[src/rtl/btn_pkg.sv]
// rtl/btn_pkg.sv - shared FSM state type and active-low hex glyph table
package btn_pkg;

  typedef enum logic [1:0] {
    ST_IDLE,
    ST_PRESS_WAIT,
    ST_HELD,
    ST_RELEASE_WAIT
  } btn_state_t;

  localparam logic [6:0] SEG_BLANK = 7'b1111111;

  // {g,f,e,d,c,b,a}, active low; entry [0] is glyph "0"
  localparam logic [15:0][6:0] SEG_GLYPHS = {
    7'b0001110, 7'b0000110, 7'b0100001, 7'b1000110,
    7'b0000011, 7'b0001000, 7'b0010000, 7'b0000000,
    7'b1111000, 7'b0000010, 7'b0010010, 7'b0011001,
    7'b0110000, 7'b0100100, 7'b1111001, 7'b1000000
  };

endpackage

[src/rtl/hex7seg.sv]
// rtl/hex7seg.sv - combinational 4-bit to active-low seven-segment decoder
module hex7seg
  import btn_pkg::*;
(
  input  logic [3:0] value,
  input  logic       blank,
  output logic [6:0] seg
);

  assign seg = blank ? SEG_BLANK : SEG_GLYPHS[value];

endmodule

[src/rtl/nxt_btn_conditioner.sv]
// rtl/nxt_btn_conditioner.sv - sync, debounce, press pulse/counter and HEX0 drive for nxt key
// Optional auto-repeat while held: define BTN_AUTOREPEAT_EN.
module nxt_btn_conditioner
  import btn_pkg::*;
#(
  parameter int unsigned DB_CYCLES      = 500_000,
  parameter bit          BTN_ACTIVE_LOW = 1'b1,
  parameter int unsigned REPEAT_DELAY   = 25_000_000,
  parameter int unsigned REPEAT_PERIOD  = 5_000_000
) (
  input  logic       clk,
  input  logic       rst,
  input  logic       btn_raw,
  output logic       btn_level,
  output logic       press_pulse,
  output logic [3:0] press_count,
  output logic [6:0] seg
);

`ifdef BTN_AUTOREPEAT_EN
  localparam int unsigned MAX_RPT    = (REPEAT_DELAY > REPEAT_PERIOD) ? REPEAT_DELAY : REPEAT_PERIOD;
  localparam int unsigned MAX_CYCLES = (DB_CYCLES > MAX_RPT) ? DB_CYCLES : MAX_RPT;
`else
  // repeat parameters are inert in this build
  localparam int unsigned MAX_CYCLES = DB_CYCLES + 0 * (REPEAT_DELAY + REPEAT_PERIOD);
`endif
  localparam int CW = $clog2(MAX_CYCLES);

  logic          p, s1, s2;
  btn_state_t    state_q, state_d;
  logic [CW-1:0] cnt_q, cnt_d;
  logic          level_d, pulse_d;
  logic          db_done;

  assign p       = btn_raw ^ BTN_ACTIVE_LOW;
  assign db_done = (cnt_q == CW'(DB_CYCLES - 1));

`ifdef BTN_AUTOREPEAT_EN
  logic [CW-1:0] rpt_q, rpt_d;
  logic          rpt_armed_q, rpt_armed_d;
  logic          rpt_last;

  // first repeat waits the long delay, later ones the short period
  assign rpt_last = (rpt_q == (rpt_armed_q ? CW'(REPEAT_PERIOD - 1) : CW'(REPEAT_DELAY - 1)));

  always_ff @(posedge clk) begin
    if (rst) begin
      rpt_q       <= '0;
      rpt_armed_q <= 1'b0;
    end else begin
      rpt_q       <= rpt_d;
      rpt_armed_q <= rpt_armed_d;
    end
  end
`endif

  always_ff @(posedge clk) begin
    if (rst) begin
      s1          <= 1'b0;
      s2          <= 1'b0;
      state_q     <= ST_IDLE;
      cnt_q       <= '0;
      btn_level   <= 1'b0;
      press_pulse <= 1'b0;
      press_count <= 4'd0;
    end else begin
      s1          <= p;
      s2          <= s1;
      state_q     <= state_d;
      cnt_q       <= cnt_d;
      btn_level   <= level_d;
      press_pulse <= pulse_d;
      if (press_pulse) press_count <= press_count + 4'd1;
    end
  end

  always_comb begin
    state_d = state_q;
    cnt_d   = cnt_q;
    level_d = btn_level;
    pulse_d = 1'b0;
`ifdef BTN_AUTOREPEAT_EN
    rpt_d       = '0;
    rpt_armed_d = 1'b0;
`endif
    case (state_q)
      ST_IDLE: begin
        if (s2) begin
          state_d = ST_PRESS_WAIT;
          cnt_d   = '0;
        end
      end
      ST_PRESS_WAIT: begin
        if (!s2) begin
          state_d = ST_IDLE;
          cnt_d   = '0;
        end else if (db_done) begin
          state_d = ST_HELD;
          cnt_d   = '0;
          level_d = 1'b1;
          pulse_d = 1'b1;
        end else begin
          cnt_d = cnt_q + CW'(1);
        end
      end
      ST_HELD: begin
        if (!s2) begin
          state_d = ST_RELEASE_WAIT;
          cnt_d   = '0;
        end
`ifdef BTN_AUTOREPEAT_EN
        else begin
          rpt_d       = rpt_last ? '0 : rpt_q + CW'(1);
          rpt_armed_d = rpt_armed_q | rpt_last;
          pulse_d     = rpt_last;
        end
`endif
      end
      ST_RELEASE_WAIT: begin
        if (s2) begin
          state_d = ST_HELD;
          cnt_d   = '0;
        end else if (db_done) begin
          state_d = ST_IDLE;
          cnt_d   = '0;
          level_d = 1'b0;
        end else begin
          cnt_d = cnt_q + CW'(1);
        end
      end
      default: begin
        state_d = ST_IDLE;
        cnt_d   = '0;
      end
    endcase
  end

  hex7seg u_hex0 (
    .value (press_count),
    .blank (1'b0),
    .seg   (seg)
  );

endmodule

[config.mk]
export PLATFORM = asap7
export DESIGN_NAME = nxt_btn_conditioner
export DESIGN_NICKNAME = d
export VERILOG_FILES = /design/src/rtl/btn_pkg.sv /design/src/rtl/hex7seg.sv /design/src/rtl/nxt_btn_conditioner.sv
export SDC_FILE = /design/constraint.sdc
export NUM_CORES = 1
export LEC_CHECK = 0
export ABC_CLOCK_PERIOD_IN_PS = 280
export BUFFER_PORTS_ARGS = -buffer_cell BUFx2_ASAP7_75t_R
export CORE_ASPECT_RATIO = 0.7
export CORE_MARGIN = 1.5
export CORE_UTILIZATION = 35
export CORNER = BC
export DETAILED_ROUTE_END_ITERATION = 16
export SLEW_MARGIN = 20
export SYNTH_ARGS = -nofsm -noshare
export SYNTH_HDL_FRONTEND = slang
export SYNTH_HIERARCHICAL = 1
export SYNTH_MINIMUM_KEEP_SIZE = 0
export SYNTH_SLANG_ARGS = --single-unit
[constraint.sdc]
# times in ps, capacitances in fF
create_clock -name clk -period 280 [get_ports clk]
set_clock_uncertainty 15 [all_clocks]
set_input_delay 28 -clock clk [delete_from_list [all_inputs] [get_ports clk]]
set_output_delay 28 -clock clk [all_outputs]
set_load 0.5 [all_outputs]
Yosys cells after proc, flatten, opt, wreduce, memory -nomap -nowiden
Memories as Yosys holds them, arrays and structs flattened. A register that Yosys moved wholly into a read port is not among the register bits.
Index checks and enable logic that the tools add are counted.
Word-level totals
  register bits after elaboration: 29
  bits in latches: 0
  RAM bits: 0
  ROM bits: 112
  bits of input ports: 3
  output and inout bits: 13
  word-level logic and storage cells: 54
  memories: 1
Cells by class
  $add $sub $neg: 2
  multipliers: 0
  divide/modulo/power cells: 0
  magnitude comparators: 1
  equal/unequal tests: 12
  shift-type cells: 0
  muxes and demuxes: 22
  bitwise operators: 3
  reduce and logical (&&, ||, !) cells: 6
Memory list
  (name not given): depth 16, width 7, read ports 1, clocked after memory_dff 1, wr ports 0, RTL line hex7seg.sv:10  | assign seg = blank ? SEG_BLANK : SEG_GLYPHS[value];
Operator list (count)
  $mux 19: 5
  $pmux 19 s4: 1
  $add 19x1->19 const B: 1
  $eq 19x19->1 const B: 1
  $mux 2: 6
  $ne 2x2->1 const B: 6
  $mux 4: 2
  $pmux 2 s4: 1
  $mux 7: 1
  $ne 3x3->1 const B: 2
  $lt 4x5->1 const B: 1
  $mux 1: 5
  $reduce_and 5->1: 1
  $add 4x1->4 const B: 1
  $eq 2x2->1 const B: 2
  $reduce_and 4->1: 1
  $not 1->1: 3
  $reduce_or 3->1: 1
  $eq 2x1->1 const B: 1
  $logic_not 2->1: 1
  $pmux 1 s2: 1
  $reduce_and 2->1: 1
  $reduce_bool 2->1: 1

Logic depth before layout (Yosys ltp)
Gate-level depths: netlist (run 1).
  depth after elaboration: 4
  gate-level depth with buffers: 7
  gate-level depth less buffers: 5

Cells and area by module
The synthesis (run 1) kept the hierarchy.
Modules (own cells, without submodules)
  nxt_btn_conditioner: instances 1, cells an instance 201, area an instance 24.713 um^2, sequential area each 8.456 um^2
  hex7seg: instances 1, cells an instance 37, area an instance 3.762 um^2, sequential area each 0.000 um^2

Worst setup path before layout (run 1)
No wires, ideal clock.
  kind: register to register
  from: register cnt_q[1]
  to: register cnt_q[15]
  arrival: 191.8 ps
  slack: 59.3 ps
  stages on the path, launching flop included: 8
  clock period less this slack: 220.7 ps
  cell sequence: DFFHQNx1 -> OR5x1 -> BUFx6f -> OR4x1 -> BUFx6f -> OR3x1 -> AO21x1 -> AOI21x1
On the way
  cells in the longest elaborated chain, start to end: 4
  elaborated cells between the ends (all ways): 6
  classes of those cells: add/sub: 1; eq/ne: 1; mux: 4
Ends and longest elaborated chain
  from (decl): RTL line nxt_btn_conditioner.sv:31  | logic [CW-1:0] cnt_q, cnt_d;
  from (signal assigned): RTL line nxt_btn_conditioner.sv:70  | cnt_q <= cnt_d;
  $add 19x1->19 / $eq 19x19->1 (equally long branches): RTL line nxt_btn_conditioner.sv:103, nxt_btn_conditioner.sv:128, nxt_btn_conditioner.sv:36
  $mux 19 (*): RTL line nxt_btn_conditioner.sv:97, nxt_btn_conditioner.sv:123
  $mux 19, on equally long branches: RTL line nxt_btn_conditioner.sv:120, nxt_btn_conditioner.sv:94
  $pmux 19 s4 (*): RTL line nxt_btn_conditioner.sv:86  | case (state_q)
Every way passes the cells marked *; elsewhere a longest branch is shown, timed or not.
A chain may end at the register's enable or synchronous reset.

==> impl_metrics.env, run 1 <==
export IMPL_status="finished, final reports clean"
export IMPL_path_class="reg2out"
export IMPL_power_share_switching=0.2224
export IMPL_htree_levels=2
export IMPL_p_clk_frac=0.447
export IMPL_start_kind="flop"
export IMPL_power_density_nw_per_um2=10170
export IMPL_hold_viol=0
export IMPL_yosys_top_cells_area="DFFHQNx1 30%, OR3x1 6.1%, NAND2x1 5.2%"
export IMPL_layout_commonest_cell="INVx1"
export IMPL_maxCapViolCount=0
export IMPL_avgSynthCellArea_um2=0.1196
export IMPL_setup_slack_ps=28.61
export IMPL_leakagePower_nw=19.66
export IMPL_drcViolationCount=0
export IMPL_grt_pass1_vias=1768
export IMPL_grtUsageTotal=0.04135
export IMPL_power_switching_mw=0.07063
export IMPL_wirelength_um=488
export IMPL_worstPathRequired_ps=237
export IMPL_fmax_mhz=3978
export IMPL_placed_cell_area_um2=30.09
export IMPL_drt_iter0_markers=72
export IMPL_arrival_ps=208
export IMPL_cts_made_buffers=5
export IMPL_vias=2037
export IMPL_synth_largest_area_cell="DFFHQNx1"
export IMPL_multi_input_area_um2=16.87
export IMPL_clk_pin_slew_ps=15
export IMPL_clk_path_buf_depth=2
export IMPL_cts_tree="built"
export IMPL_clock_latency_ps=41
export IMPL_seqPwrFrac=0.497
export IMPL_synth_cell_type_count=39
export IMPL_grt_max_degree=26
export IMPL_initial_core_util=0.3635
export IMPL_cts_root_buffer="BUFx4"
export IMPL_internal_power_mw=0.2469
export IMPL_path_max_fanout=12
export IMPL_grt_setup_unrepaired="no"
export IMPL_grt_overflow=0
export IMPL_fin_crit_ps=251.4
export IMPL_synth_main_ff_cell="DFFHQNx1"
export IMPL_yosys_register_bits=29
export IMPL_clock_sinks=29
export IMPL_fillers=395
export IMPL_dp_cells=302
export IMPL_setup_viol=0
export IMPL_fp_row_count=27
export IMPL_netlist_instances=238
export IMPL_hp_class="in2reg"
export IMPL_ys_warn_count=33
export IMPL_instances_no_fill=312
export IMPL_worst_slew_pin_slew_ps=84.69
export IMPL_utilization=0.3985
export IMPL_hold_slack_ps=0.5118
export IMPL_vdd_ir_drop_max_v=0.002436
export IMPL_nets=260
export IMPL_drv_slew=0
export IMPL_yosysSeqAreaShare=0.2970
export IMPL_grt_pass1_wl_um=816
export IMPL_seqCellArea_um2=8.456
export IMPL_synth_area_um2=28.48
export IMPL_wl_per_cell_um=1.564
export IMPL_drive_above_1_share=0.2519
export IMPL_drt_pass1_iter_count=3
export IMPL_crit_path_end_kind="output port"
export IMPL_diodes=0
export IMPL_ant_nets=0
export IMPL_final_cell_mix="30 x INVx1, 29 x DFFHQNx1, 20 x OR3x1"
export IMPL_io_pins=16
export IMPL_gp_congestion=0.5078
export IMPL_final_cell_area_um2=31.22
export IMPL_via_per_inst=6.529
export IMPL_place_ws_ps=54.19
export IMPL_die_area_um2=145.3
export IMPL_fin_tns_setup_ps=0
export IMPL_place_detailed_hpwl_um=352.4
export IMPL_finalPower_mw=0.3176
export IMPL_synthArstFlopShare=0
export IMPL_period_share=0.8978
export IMPL_die_y_um=10.55
export IMPL_io_buffer_count=15
export IMPL_core_area_um2=78.34
export IMPL_areaGrowthSynthToFinish_pct=9.625
export IMPL_p_comb_frac=0.057
export IMPL_die_width_um=13.78
export IMPL_synth_top_area_share=0.2970
export IMPL_slew_headroom=0.7354
Yosys cell counts, types with 7 or more instances:
master    count
AND2x2        9
AND3x1        8
AND4x1        7
AO21x1       15
AOI21x1      10
BUFx6f        7
DFFHQNx1     29
INVx1        30
NAND2x1      17
NOR2x1        8
OAI21x1       9
OR3x1        20
OR4x1        14
path summary, 6_finish.rpt:
| path | from | to | slack (ps) | depth (start not counted) |
|---|---|---|---|---|
| max | press_count[0] | seg[0] | 29 | 6 |
| min | btn_raw | s1 | 0.5 | 4 |
| max reg2reg | cnt_q[7] | cnt_q[15] | 49 | 6 |
| min reg2reg | s1 | s2 | 18 | 1 |
cells by family (layout without fill, tap and decap cells):
group / Yosys count / in the layout / share of synthesized area
compound gates: 50 / 50 / 0.2012
simple gates: 106 / 106 / 0.3641
other cells: 1 / 7 / 0.001536
flops: 29 / 29 / 0.2970
buf+inv: 47 / 61 / 0.1091
fa+ha+maj: 1 / 1 / 0.004608
xor+xnor: 4 / 4 / 0.02253
critical path, stage by stage, from the launching register on:
cell and delay [ps]:
DFFHQNx1 45, INVx1 34, INVx2 21, NAND2x1 12
AND3x1 16, OR4x1 26, BUFx2 14
metal layers:
| metal | vias to the layer above | wire (um) | GRT usage |
|---|---|---|---|
| M1 | 862 | - | - |
| M2 | 1082 | 238 | 0.1104 |
| M3 | 74 | 202 | 0.06731 |
| M4 | 19 | 35 | 0.01497 |
| M5 | 0 | 13 | 0.008535 |
| M6 | 0 | 0 | 0 |
| M7 | - | 0 | 0 |
sequential cells by signal, summed over array words and instances (netlist names):
signal / cells
press_count: 4
btn_level: 1
s2: 1
s1: 1
press_pulse: 1
cnt_q: 19
state_q: 2
final cells by class:
class                           count  share of cell area
Sequential cell                    29              0.2709
Timing Repair Buffer               20             0.04811
Inverter                           33             0.04904
Tap cell                           54             0.05044
Multi-Input combinational cell    161              0.5404
Clock buffer                        8             0.03129
Tie cell                            7            0.009808
power by group through the flow:
stage	Clock (mW)	Combinational (mW)	Sequential, mW
2_1_floorplan	0	0.0139	0.163
3_3_place_gp	0	0.0178	0.163
5_1_grt	0.148	0.0193	0.158
3_5_place_dp	0	0.0177	0.163
4_1_cts	0.142	0.0183	0.158
6_report	0.142	0.0180	0.158
what timing repair did:
action | 4_1_cts | 5_1_grt
setup buffers | 0 | 0
hold buffers | 2 | 0
endpoints found under the setup margin | 0 | 0
resized for setup | 0 | 0
endpoints found under the hold margin | 1 | 0
Power figures use the tool's default switching activity.
==> run 2, diff against run 1 <==
- CORE_UTILIZATION: 35 -> 55
- PLACE_DENSITY: unset -> 0.76
- TNS_END_PERCENT: unset -> 50
==> impl_metrics.env, run 2 (synthesis results as in run 1) <==
export IMPL_status="finished, final reports clean"
export IMPL_fillers=265
export IMPL_worstPathRequired_ps=237
export IMPL_routed_top_layer="M5"
export IMPL_setup_viol=0
export IMPL_clock_latency_ps=37
export IMPL_drv_slew=0
export IMPL_clk_path_buf_depth=2
export IMPL_power_switching_mw=0.06918
export IMPL_gp_congestion=0.5063
export IMPL_die_y_um=9.020
export IMPL_wirelength_um=494
export IMPL_endpoint="seg[3]"
export IMPL_path_class="reg2out"
export IMPL_die_width_um=11.60
export IMPL_grt_overflow=0
export IMPL_place_ws_ps=57.11
export IMPL_path_cells="INVx1 > NOR2x1 > AND3x1 > OR5x1 > BUFx2"
export IMPL_instances_no_fill=300
export IMPL_fin_crit_ps=252.2
export IMPL_wl_m2_um=225
export IMPL_htree_levels=2
export IMPL_slew_headroom=0.7465
export IMPL_p_comb_frac=0.061
export IMPL_grt_pass1_wl_um=826
export IMPL_io_pins=16
export IMPL_start_kind="flop"
export IMPL_wl_m3_um=201
export IMPL_cts_resized=0
export IMPL_seqPwrFrac=0.529
export IMPL_critPathLaunch="press_count[2]"
export IMPL_period_share=0.9008
export IMPL_maxCapViolCount=0
export IMPL_final_cell_mix="30 x INVx1, 29 x DFFHQNx1, 22 x BUFx2"
export IMPL_dp_cells=290
export IMPL_core_area_um2=48.68
export IMPL_arrival_ps=209
export IMPL_io_buffer_count=15
export IMPL_regMostFlops="cnt_q"
export IMPL_worst_r2r_cell_count=6
export IMPL_path_max_fanout=13
export IMPL_hp_class="in2reg"
export IMPL_cts_root_buffer="BUFx2"
export IMPL_fp_row_count=21
export IMPL_rrSetupSlack_ps=51
export IMPL_drt_pass1_iter_count=4
export IMPL_drt_iter0_markers=55
export IMPL_ant_nets=0
export IMPL_power_share_switching=0.2333
export IMPL_place_detailed_hpwl_um=364.8
export IMPL_hold_viol=0
export IMPL_setup_slack_ps=27.79
export IMPL_grt_max_degree=26
export IMPL_cts_tree="built"
export IMPL_grt_pass1_vias=1840
export IMPL_largestRegisters="cnt_q: 19 flops, press_count: 4 flops, state_q: 2 flops"
export IMPL_grt_setup_unrepaired="no"
export IMPL_timing_rr_end="cnt_q[15]"
export IMPL_internal_power_mw=0.2273
export IMPL_cts_made_buffers=5
export IMPL_wl_m4_um=55
export IMPL_layout_commonest_cell="INVx1"
export IMPL_fmax_mhz=3965
export IMPL_r2r_start="cnt_q[7]"
export IMPL_initial_core_util=0.5849
export IMPL_leakagePower_nw=19.50
export IMPL_die_area_um2=104.6
export IMPL_clk_pin_slew_ps=22
export IMPL_largest_reg_flops=19
export IMPL_slowest_delay_ps=45
export IMPL_drive_above_1_share=0.2519
export IMPL_p_clk_frac=0.411
export IMPL_via_per_inst=6.987
export IMPL_wl_per_cell_um=1.647
export IMPL_clock_sinks=29
export IMPL_areaGrowthSynthToFinish_pct=7.884
export IMPL_grtUsageTotal=0.06015
export IMPL_vdd_ir_drop_max_v=0.002875
export IMPL_worst_path_max_delay_cell="DFFHQNx1"
export IMPL_diodes=0
export IMPL_drcViolationCount=0
export IMPL_vias=2096
export IMPL_power_density_nw_per_um2=9652
export IMPL_nets=260
export IMPL_holdCritStartpoint="btn_raw"
export IMPL_crit_path_end_kind="output port"
export IMPL_worst_slew_pin_slew_ps=81.12
export IMPL_fin_tns_setup_ps=0
## run 2: changes by cell type in the layout (fill, tap and decap cells not counted)
cell,delta
BUFx2,+5
BUFx4,-5
## run 2: cell type report
cell class                 instances  area (um2)  area share
timing repair buffer              20       1.502     0.04888
sequential                        29       8.456      0.2753
inverter                          33       1.531     0.04983
tie                                7      0.3062    0.009967
multi-input combinational        161       16.87      0.5491
clock buffer                       8      0.8311     0.02705
tap                               42       1.225     0.03987
## run 2: power groups by stage
stage	clock [mW]	sequential [mW]	combinational, mW
6_report	0.122	0.157	0.0180
4_1_cts	0.123	0.157	0.0181
3_5_place_dp	0	0.163	0.0176
2_1_floorplan	0	0.163	0.0139
5_1_grt	0.127	0.157	0.0191
3_3_place_gp	0	0.163	0.0175
## run 2: worst max-delay path, delay by kind of cell, from the launching register on
| family | cells | cell delay [ps] |
|---|---|---|
| buffers and inverters | 2 | 54 |
| DFF | 1 | 45 |
| and+or+nand+nor | 3 | 69 |
## run 2: how the worst min path moves through the flow
| stage | to | slack, ps | cells after the start |
|---|---|---|---|
| 2_1_floorplan | s1 | 9 | 1 |
| 3_3_place_gp | s2 | 18 | 1 |
| 3_5_place_dp | s2 | 18 | 1 |
| 4_1_cts | s1 | 2 | 4 |
| 5_1_grt | s1 | 2 | 4 |
| 6_report | s1 | 3 | 4 |
## run 2: routing by layer
metal / GRT usage / up-vias
M7: 0 / -
M6: 0 / 0
M5: 0.01764 / 0
M4: 0.02240 / 18
M3: 0.1011 / 119
M2: 0.1535 / 1097
M1: - / 862
## run 2: metrics by stage
| stage | hold WS (ps) | power, mW | util | instance area [um2] |
|---|---|---|---|---|
| after global placement | 17.92 | 0.1806 | 0.6110 | 29.74 |
| final | 3.214 | 0.2965 | 0.6310 | 30.72 |
| after detailed placement | 18.04 | 0.1806 | 0.6110 | 29.74 |
| after floorplan | 9.400 | 0.1769 | - | 28.74 |
| after global routing | 2.176 | 0.3027 | 0.6310 | 30.72 |
| after CTS | 2.254 | 0.2975 | 0.6310 | 30.72 |
## run 2: what timing repair did
| action | in CTS | in global routing |
|---|---|---|
| hold buffers | 2 | 0 |
| hold endpoints to repair | 1 | 0 |
| setup buffers | 0 | 0 |
